`config.mk`:
```
export PLATFORM = asap7
export DESIGN_NAME = ro_meas_ctrl
export DESIGN_NICKNAME = d
export VERILOG_FILES = /design/src/rtl/ro_meas_ctrl.sv
export SDC_FILE = /design/constraint.sdc
export NUM_CORES = 1
export LEC_CHECK = 0
export BUFFER_PORTS_ARGS = -buffer_cell BUFx2_ASAP7_75t_R
export CORE_ASPECT_RATIO = 0.9
export CORE_MARGIN = 0.75
export CORE_UTILIZATION = 45
export CORNER = TC
export CTS_BUF_LIST = BUFx8_ASAP7_75t_R
export CTS_CLUSTER_DIAMETER = 10
export DETAILED_ROUTE_END_ITERATION = 12
export GPL_TIMING_DRIVEN = 0
export PLACE_DENSITY = 0.62
export SYNTH_ARGS = -nofsm -noshare
export SYNTH_HDL_FRONTEND = slang
export SYNTH_SLANG_ARGS = --single-unit
```
`constraint.sdc`:
```
# times in ps, capacitances in fF
create_clock -name clk -period 460 [get_ports clk]
set_input_delay 23 -clock clk [delete_from_list [all_inputs] [get_ports clk]]
set_output_delay 23 -clock clk [all_outputs]
set_load 2 [all_outputs]
```
`src/rtl/ro_meas_ctrl.sv`:
```
// Ring-oscillator frequency measurement controller with a per-channel byte-stream result.
// Latency: per channel, SETTLE + 2^AVG_LOG2*(WIN+1) cycles of measurement, then 1+CW/8 bytes.
// Backpressure: tx_valid/tx_ready; each byte is held stable until accepted, and the next byte follows one cycle later.
//
// Ports:
//   clk, reset        system clock and asynchronous active-high reset
//   en                block enable; dropping it aborts the sweep back to IDLE
//   start, ch_mask    sweep request and the channels to measure (latched on accept)
//   ro_in             oscillator outputs (asynchronous); osc_en is the one-hot enable of the active one
//   tx_data/valid/rdy result byte stream: channel index, then the result LSB first
//   busy, done        not-IDLE flag; one-cycle completion pulse
module ro_meas_ctrl #(
  parameter int CH       = 4,
  parameter int CW       = 16,
  parameter int WIN      = 1000,
  parameter int AVG_LOG2 = 3,
  parameter int SETTLE   = 16
) (
  input  logic          clk,
  input  logic          reset,
  input  logic          en,
  input  logic          start,
  input  logic [CH-1:0] ch_mask,
  input  logic [CH-1:0] ro_in,
  output logic [CH-1:0] osc_en,
  output logic [7:0]    tx_data,
  output logic          tx_valid,
  input  logic          tx_ready,
  output logic          busy,
  output logic          done
);

  localparam int CIW  = (CH > 1) ? $clog2(CH) : 1;
  localparam int TMAX = (WIN > SETTLE) ? WIN : SETTLE;
  localparam int TW   = $clog2(TMAX + 1);
  localparam int AW   = CW + AVG_LOG2;
  localparam int NB   = CW / 8;
  localparam int BW   = $clog2(NB + 1);
  localparam int WCW  = AVG_LOG2 + 1;

  typedef enum logic [2:0] {
    IDLE, SETTLE_S, GATE, ACCUM, SEND, NEXT
  } state_t;

  state_t          state, state_nxt;
  logic [TW-1:0]   timer;
  logic [CW-1:0]   cnt;
  logic [AW-1:0]   acc;
  logic [WCW-1:0]  win_cnt;
  logic [CH-1:0]   mask;
  logic [CIW-1:0]  cur;
  logic [BW-1:0]   bidx;
  logic            done_q;

  // Third flop holds the previous synchronised level for rising-edge detection.
  logic [CH-1:0]   ro_s1, ro_s2, ro_s3;

  logic [CH-1:0]   cur_onehot;
  logic [CH-1:0]   mask_rem;
  logic [CW-1:0]   result;
  logic            rise;
  logic            settle_end;
  logic            gate_end;
  logic            last_win;
  logic            last_byte;

  function automatic logic [CIW-1:0] lowest(input logic [CH-1:0] m);
    lowest = '0;
    for (int i = CH - 1; i >= 0; i--) begin
      if (m[i]) lowest = CIW'(i);
    end
  endfunction

  assign cur_onehot = CH'(1) << cur;
  assign mask_rem   = mask & ~cur_onehot;
  assign result     = acc[AW-1:AVG_LOG2];
  assign rise       = ro_s2[cur] & ~ro_s3[cur];
  assign settle_end = (timer == TW'(SETTLE - 1));
  assign gate_end   = (timer == TW'(WIN - 1));
  assign last_win   = (win_cnt == WCW'((1 << AVG_LOG2) - 1));
  assign last_byte  = (bidx == BW'(NB));

  always_comb begin
    state_nxt = state;
    case (state)
      IDLE:     if (start && en && (ch_mask != '0)) state_nxt = SETTLE_S;
      SETTLE_S: if (settle_end) state_nxt = GATE;
      GATE:     if (gate_end) state_nxt = ACCUM;
      ACCUM:    state_nxt = last_win ? SEND : GATE;
      SEND:     if (tx_ready && last_byte) state_nxt = NEXT;
      NEXT:     state_nxt = (mask_rem != '0) ? SETTLE_S : IDLE;
      default:  state_nxt = IDLE;
    endcase
    if (!en) state_nxt = IDLE;
  end

  always_comb begin
    busy     = (state != IDLE);
    osc_en   = '0;
    tx_valid = 1'b0;
    tx_data  = 8'h00;
    done     = done_q;
    if (state == SETTLE_S || state == GATE || state == ACCUM) osc_en = cur_onehot;
    if (state == SEND) begin
      tx_valid = 1'b1;
      if (bidx == '0) tx_data = {{(8 - CIW){1'b0}}, cur};
      for (int b = 0; b < NB; b++) begin
        if (bidx == BW'(b + 1)) tx_data = result[b*8 +: 8];
      end
    end
  end

  always_ff @(posedge clk or posedge reset) begin
    if (reset) begin
      ro_s1 <= '0;
      ro_s2 <= '0;
      ro_s3 <= '0;
    end else begin
      ro_s1 <= ro_in;
      ro_s2 <= ro_s1;
      ro_s3 <= ro_s2;
    end
  end

  always_ff @(posedge clk or posedge reset) begin
    if (reset) begin
      state   <= IDLE;
      timer   <= '0;
      cnt     <= '0;
      acc     <= '0;
      win_cnt <= '0;
      mask    <= '0;
      cur     <= '0;
      bidx    <= '0;
      done_q  <= 1'b0;
    end else begin
      state  <= state_nxt;
      done_q <= 1'b0;
      case (state)
        IDLE: begin
          if (start && en) begin
            if (ch_mask != '0) begin
              mask  <= ch_mask;
              cur   <= lowest(ch_mask);
              timer <= '0;
            end else begin
              done_q <= 1'b1;
            end
          end
        end
        SETTLE_S: begin
          timer <= timer + 1'b1;
          if (settle_end) begin
            timer   <= '0;
            cnt     <= '0;
            acc     <= '0;
            win_cnt <= '0;
          end
        end
        GATE: begin
          // Saturate rather than wrap so an over-range oscillator reads full scale.
          if (rise && (cnt != '1)) cnt <= cnt + 1'b1;
          timer <= gate_end ? '0 : timer + 1'b1;
        end
        ACCUM: begin
          acc     <= acc + AW'(cnt);
          cnt     <= '0;
          win_cnt <= win_cnt + 1'b1;
          bidx    <= '0;
        end
        SEND: begin
          if (tx_ready) bidx <= bidx + 1'b1;
        end
        NEXT: begin
          mask  <= mask_rem;
          cur   <= lowest(mask_rem);
          timer <= '0;
          if (en && (mask_rem == '0)) done_q <= 1'b1;
        end
        default: ;
      endcase
      // Abort: discard everything belonging to the sweep in progress.
      if (!en && (state != IDLE)) begin
        timer   <= '0;
        cnt     <= '0;
        acc     <= '0;
        win_cnt <= '0;
        mask    <= '0;
        bidx    <= '0;
        done_q  <= 1'b0;
      end
    end
  end

endmodule

```
==> results by group, run 1 <==
STA
  • Endpoints failing hold: 0
  • Final Skew: 3.31 ps
  • Clock period minus final worst setup slack: 405 ps
  • Post-route fraction of the period consumed by the critical path: 88.1%
  • Unrepaired setup endpoints after global routing: false
  • Maximum achievable frequency: 2470 MHz
  • Actual transition at the worst max-transition pin: 106 ps
  • Final Slew Violations: 0
  • Setup total negative slack: 0 ps
  • Relative slew slack: 67.0%
  • Final setup viols: 0

Routing
  • Routed wirelength normalized by instance count: 2.08 µm
  • Routed M3 length: 862 µm
  • Number of remaining DRC errors: 0
  • Post-route ant nets: 0
  • Length of routed wiring on M2: 698 µm
  • Final wirelength: 1730 µm
  • Iteration-0 DRC count of the detailed router: 131
  • M4 routed WL: 142 µm
  • Number of iterations in the first detailed-routing pass: 4
  • Post-DR vias/cell: 7.38
  • Routed via count: 6151

Critical path
  • Arrival time worst endpoint: 443 ps
  • Critical path buffers and inverters: 2
  • Critical path data required time: 498 ps
  • CP cell instances: BUFx6f, OR4x1, OR5x1, OR4x1, OAI21x1, BUFx6f, OA21x2, OR3x1, OA21x2
  • Worst-path maximum fanout: 10
  • R2r worst-path depth: 9
  • CP startpoint kind: register
  • Top delay family on crit path: simple AND/OR/NAND/NOR gates
  • Crit-path slowest cell: OR5x1_ASAP7_75t_R
  • Worst setup startpoint: cnt[3]
  • Highest cell delay on the worst timing path: 71 ps
  • CP endpoint kind: register
  • Critical path type: register to register
  • Internal reg-to-reg setup slack: 55 ps
  • Startpoint of the worst-slack reg-to-reg timing path: cnt[3]
  • Reg2reg end: cnt[14]

Place
  • PortBufs: 27
  • Global placer's final weighted congestion: 0.580
  • Post-detailed-placement half-perimeter wirelength: 1300 µm

Synthesis
  • Unique cell type count in the Yosys netlist: 38
  • Share of synthesized area occupied by flip-flops and latches: 34.6%
  • Top cells by area in the synthesized netlist: DFFASRHQNx1_ASAP7_75t_R 35%, OA21x2_ASAP7_75t_R 6.3%, OAI21x1_ASAP7_75t_R 4.7%
  • Mapped Area: 79.9 µm²
  • Largest area contributor in the netlist: DFFASRHQNx1_ASAP7_75t_R
  • Proportion of netlist area held by the largest area contributor: 34.6%
  • Most frequent cells after synthesis: 73 x DFFASRHQNx1_ASAP7_75t_R, 63 x INVx1_ASAP7_75t_R, 49 x OA21x2_ASAP7_75t_R, 42 x AO21x1_ASAP7_75t_R, 41 x AND3x1_ASAP7_75t_R
  • Number of warnings printed during yosys synthesis: 1
  • Seq cells post-synth: 73
  • Synthesized netlist cell count: 616
  • Asr flop ratio synth: 100%
  • Post-synthesis average cell area: 0.130 µm²
  • Most used standard cell by instance count after synthesis: DFFASRHQNx1_ASAP7_75t_R
  • Most frequently used flop master after synthesis: DFFASRHQNx1_ASAP7_75t_R

Global route
  • Via count of the first global-routing pass: 5628
  • Maximum number of pins on one net before global-route repair: 31
  • First-pass GRT wire length: 2740 µm
  • Total global routing track utilization: 9.78%
  • Total congestion overflow: 0

Final layout
  • Number of nets in the final layout: 751
  • Multi-input gate area: 46.0 µm²
  • Filler cells: 955
  • Synth-to-layout area growth: 14.0%
  • Fraction of final layout cells sized beyond drive strength 1: 35.0%
  • Storage element area: 27.7 µm²
  • Antenna diode count: 0

CTS
  • Clock net sink count: 73
  • Number of gates given a new drive strength after cts: 0
  • Post CTS Setup Buffer Count: 0
  • Maximum buffer depth of the clock tree: 2
  • Clock-pin slew on the worst setup and hold paths: 16 ps
  • Clock tree from TritonCTS: built
  • H-tree depth reported by CTS: 3
  • Clock Latency Late Sink: 55 ps
  • Number of buffers created by CTS: 9
  • Root buffer cell: BUFx8_ASAP7_75t_R

Floorplanning
  • Die X-Extent: 15.5 µm
  • I/O pin count: 28
  • Standard-cell rows: 46
  • Core box area: 174 µm²
  • Die Footprint: 220 µm²
  • Starting Density: 46.0%
  • Vertical die dimension: 14.1 µm

Worst hold path
  • Worst Hold Path Cells: 3
  • Min-delay src: ro_in[1]
  • Hold endpoint: ro_s1[1]
  • Hold Path Class: input port to register

Job
  • Number of max-cap violations: 0

Run status
  • Outcome: finished, final reports clean

Power and ir drop
  • Pwr Density: 6510 nW/µm²
  • Maximum ir drop on the vdd rail: 0.00228 V
  • P_leak: 76.7 nW
  • Overall power consumption: 0.000593 W
## sequential cells by signal, indices dropped and copies added (netlist names), 3 cells and up
register,cells
win_cnt,4
acc,19
ro_s3,4
state,3
timer,10
ro_s1,4
cnt,16
ro_s2,4
mask,4
## area by class of cell
type,count,area share [%]
buffer,41,3.70
clock buffer,9,1.73
clock inverter,6,0.464
inverter,63,3.04
multi-input combinational,438,50.6
sequential,73,30.4
tap,92,2.95
tie,73,3.51
timing repair buffer,39,3.67
## power breakdown
group	switching (W)	internal (W)
Sequential	0.0000175	0.000145
Clock	0.0000727	0.0000711
Combinational	0.000171	0.000116
## cell families (layout without fill, tap and decap cells)
family	after synthesis	in the layout	synth area share [%]
adders and majority gates	11	11	1.81
and+or+nand+nor	224	224	25.4
DFF	73	73	34.6
AOI/OAI and AO/OA	172	172	24.2
buffers and inverters	104	158	7.67
other	1	73	0.0548
xor gates and xnor gates	31	31	6.22
## worst max path at each step
| stage | slack (ps) | depth (start not counted) | endpoint |
|---|---|---|---|
| 4_1_cts | 58 | 9 | cnt[14] |
| 3_5_place_dp | 55 | 9 | cnt[3] |
| 3_3_place_gp | 57 | 9 | cnt[3] |
| 5_1_grt | 43 | 9 | cnt[3] |
| 2_1_floorplan | 85 | 9 | cnt[3] |
| 6_report | 55 | 9 | cnt[14] |
## layout by cell type (no fill, tap or decap), types with 31 or more instances in the layout
cell type and instances:
DFFASRHQNx1_ASAP7_75t_R 73, TIEHIx1_ASAP7_75t_R 73, BUFx2_ASAP7_75t_R 70, INVx1_ASAP7_75t_R 62
OA21x2_ASAP7_75t_R 49, AO21x1_ASAP7_75t_R 42, AND3x1_ASAP7_75t_R 41, OR3x1_ASAP7_75t_R 36
NAND2x1_ASAP7_75t_R 34, OAI21x1_ASAP7_75t_R 32, OR2x2_ASAP7_75t_R 31
## timing repair
action / in CTS / in global routing
hold buffers: 9 / 1
hold endpoints to repair: 21 / 1
endpoints found under the setup margin: 0 / 0
## per-stage QoR
stage | setup WS, ps | instances | hold slack [ps] | util, % | instance area [µm²]
after global placement | 57.2 | 807 | 28.5 | 50.5 | 87.7
after global routing | 43.3 | 834 | 0.564 | 52.4 | 91.1
final | 54.8 | 834 | 2.83 | 52.4 | 91.1
after CTS | 58.2 | 833 | 1.09 | 52.4 | 91.0
after floorplan | 85.4 | 688 | 12.6 | - | 83.0
after detailed placement | 54.6 | 809 | 28.5 | 50.9 | 88.3
## metal layers
layer / share of wire [%] / track usage, %
M2: 40 / 23.4
M3: 50 / 20.0
M4: 8.2 / 2.46
M5: 1.7 / 1.66
M6: 0 / 0
M7: 0 / 0
## worst register-to-register path: cells and delay by family, from the launching register on
kind,cells,stage delay [ps]
AOI/OAI and AO/OA,3,71
buffers and inverters,2,65
DFF,1,61
and+or+nand+nor,4,192
Power figures use the tool's default switching activity.
==> inputs of run 2 (changes only) <==
--- a/config.mk
+++ b/config.mk
@@ -15,6 +15,7 @@
 export DETAILED_ROUTE_END_ITERATION = 12
 export GPL_TIMING_DRIVEN = 0
 export PLACE_DENSITY = 0.62
+export REMOVE_ABC_BUFFERS = 1
 export SYNTH_ARGS = -nofsm -noshare
 export SYNTH_HDL_FRONTEND = slang
 export SYNTH_SLANG_ARGS = --single-unit
==> run 2 against run 1 <==
Against the previous run:
- sequential share of layout area grew 0.92 points
- critical endpoint is now cnt[8]
- largest cell class unchanged
- combinational power shrank 11%
- hold slack gained 5.9 ps
==> results by group, run 2 (synthesis gave the netlist of run 1 again) <==
Critical path
  • CP startpoint kind: register
  • Critical path data required time: 494 ps
  • Worst-path maximum fanout: 19
  • CP cell instances: OR4x1, OR5x1, OR4x1, OAI21x1, NOR2x1, OA21x2, OAI21x1
  • Internal reg-to-reg setup slack: 31 ps
  • CP endpoint kind: register
  • Critical path type: register to register
  • Crit-path slowest cell: DFFASRHQNx1_ASAP7_75t_R
  • Arrival time worst endpoint: 463 ps
  • Critical path buffers and inverters: 0
  • Highest cell delay on the worst timing path: 92 ps
  • Top delay family on crit path: simple AND/OR/NAND/NOR gates

STA
  • Setup total negative slack: 0 ps
  • Clock period minus final worst setup slack: 429 ps
  • Endpoints failing hold: 0
  • Final Slew Violations: 0
  • Final Skew: 3.15 ps
  • Final setup viols: 0
  • Maximum achievable frequency: 2330 MHz
  • Post-route fraction of the period consumed by the critical path: 93.3%
  • Relative slew slack: 23.2%
  • Actual transition at the worst max-transition pin: 246 ps
  • Unrepaired setup endpoints after global routing: false
  • Worst Hold Margin: 8.78 ps

Global route
  • Total global routing track utilization: 9.00%
  • First-pass GRT wire length: 2570 µm
  • Maximum number of pins on one net before global-route repair: 31
  • Via count of the first global-routing pass: 5346
  • Total congestion overflow: 0

Final layout
  • Filler cells: 930
  • Antenna diode count: 0
  • Number of flip-flops under the largest register name: 19
  • Storage element area: 27.7 µm²
  • Fraction of final layout cells sized beyond drive strength 1: 31.7%
  • Top Registers: acc: 19 flops, cnt: 16 flops, timer: 10 flops
  • Multi-input gate area: 46.0 µm²
  • Number of nets in the final layout: 714
  • Utilization after layout: 50.9%
  • Synth-to-layout area growth: 10.6%
  • Most used cells in the layout excluding fill and tap cells: 73 x DFFASRHQNx1_ASAP7_75t_R, 73 x TIEHIx1_ASAP7_75t_R, 62 x INVx1_ASAP7_75t_R, 49 x OA21x2_ASAP7_75t_R, 42 x AO21x1_ASAP7_75t_R
  • Register with the highest flop count: acc

Place
  • PortBufs: 27
  • Global placer's final weighted congestion: 0.575
  • Post-detailed-placement half-perimeter wirelength: 1160 µm

Routing
  • Routed via count: 5946
  • Iteration-0 DRC count of the detailed router: 225
  • Post-route ant nets: 0
  • Post-DR vias/cell: 7.45
  • Number of remaining DRC errors: 0
  • Routed wirelength normalized by instance count: 1.97 µm
  • Number of iterations in the first detailed-routing pass: 3
  • Final wirelength: 1570 µm

Floorplanning
  • I/O pin count: 28
  • Standard-cell rows: 46
  • Core box area: 174 µm²
  • Vertical die dimension: 14.1 µm
  • Die X-Extent: 15.5 µm
  • Die Footprint: 220 µm²
  • Starting Density: 46.0%

CTS
  • Clock-pin slew on the worst setup and hold paths: 18 ps
  • Number of buffers created by CTS: 9
  • Clock tree from TritonCTS: built
  • Clock net sink count: 73
  • H-tree depth reported by CTS: 3
  • Maximum buffer depth of the clock tree: 2
  • Root buffer cell: BUFx8_ASAP7_75t_R
  • Clock Latency Late Sink: 55 ps

Worst hold path
  • Hold Path Class: input port to async pin

Power and ir drop
  • P_leak: 70.9 nW
  • Maximum ir drop on the vdd rail: 0.00286 V
  • Overall power consumption: 0.000588 W
  • Pwr Density: 6650 nW/µm²

Run status
  • Outcome: finished, final reports clean

Job
  • Number of max-cap violations: 0
run 2: worst paths after layout:
check / startpoint / to / cells after the start
worst min register to register: ro_s1[1] / ro_s2[1] / 1
worst min-delay path: reset / timer[7] / 3
min in group clk: start / done / 3
worst max-delay path: cnt[1] / cnt[8] / 7
worst max register to register: cnt[1] / cnt[8] / 7
max in group asynchronous: reset / acc[12] / 4
run 2: cell type report:
class,instances,share of cell area [%]
multi-input combinational,438,52.1
sequential,73,31.3
timing repair buffer,43,4.06
tie,73,3.61
inverter,63,3.13
tap,92,3.04
clock buffer,9,1.78
clock inverter,7,0.973
run 2: timing repair:
action	4_1_cts	5_1_grt
hold buffers	13	0
resized for setup	0	0
endpoints found under the setup margin	0	1
hold endpoints to repair	25	0
setup buffers	0	1
run 2: power breakdown:
group / internal [W] / switching [W] / total (W)
registers: 0.000145 / 0.0000324 / 0.000177
logic: 0.000106 / 0.000150 / 0.000256
clock network: 0.0000748 / 0.0000799 / 0.000155
total: 0.000326 / 0.000262 / 0.000588
run 2: worst register-to-register path, stage by stage (launching register included):
cell,delay (ps)
DFFASRHQNx1_ASAP7_75t_R,92
OR4x1_ASAP7_75t_R,66
OR5x1_ASAP7_75t_R,69
OR4x1_ASAP7_75t_R,48
OAI21x1_ASAP7_75t_R,40
NOR2x1_ASAP7_75t_R,46
OA21x2_ASAP7_75t_R,36
OAI21x1_ASAP7_75t_R,13
run 2: layer usage:
layer	vias up	wire (µm)	part of all wire [%]	global-route usage, %
M3	307	770	49	17.8
M1	2230	-	-	-
M4	34	115	7.3	2.18
M5	0	27	1.7	1.87
M2	3375	659	42	22.0
M6	0	0	0	0
M7	-	0	0	0
run 2: through the flow:
stage	worst slack, ps	std cells	instance area [µm²]
6_report	30.7	798	88.4
5_1_grt	13.2	798	88.4
4_1_cts	14.1	797	88.3
3_5_place_dp	15.1	768	84.9
3_3_place_gp	19.2	766	84.3
2_1_floorplan	55.7	647	79.7
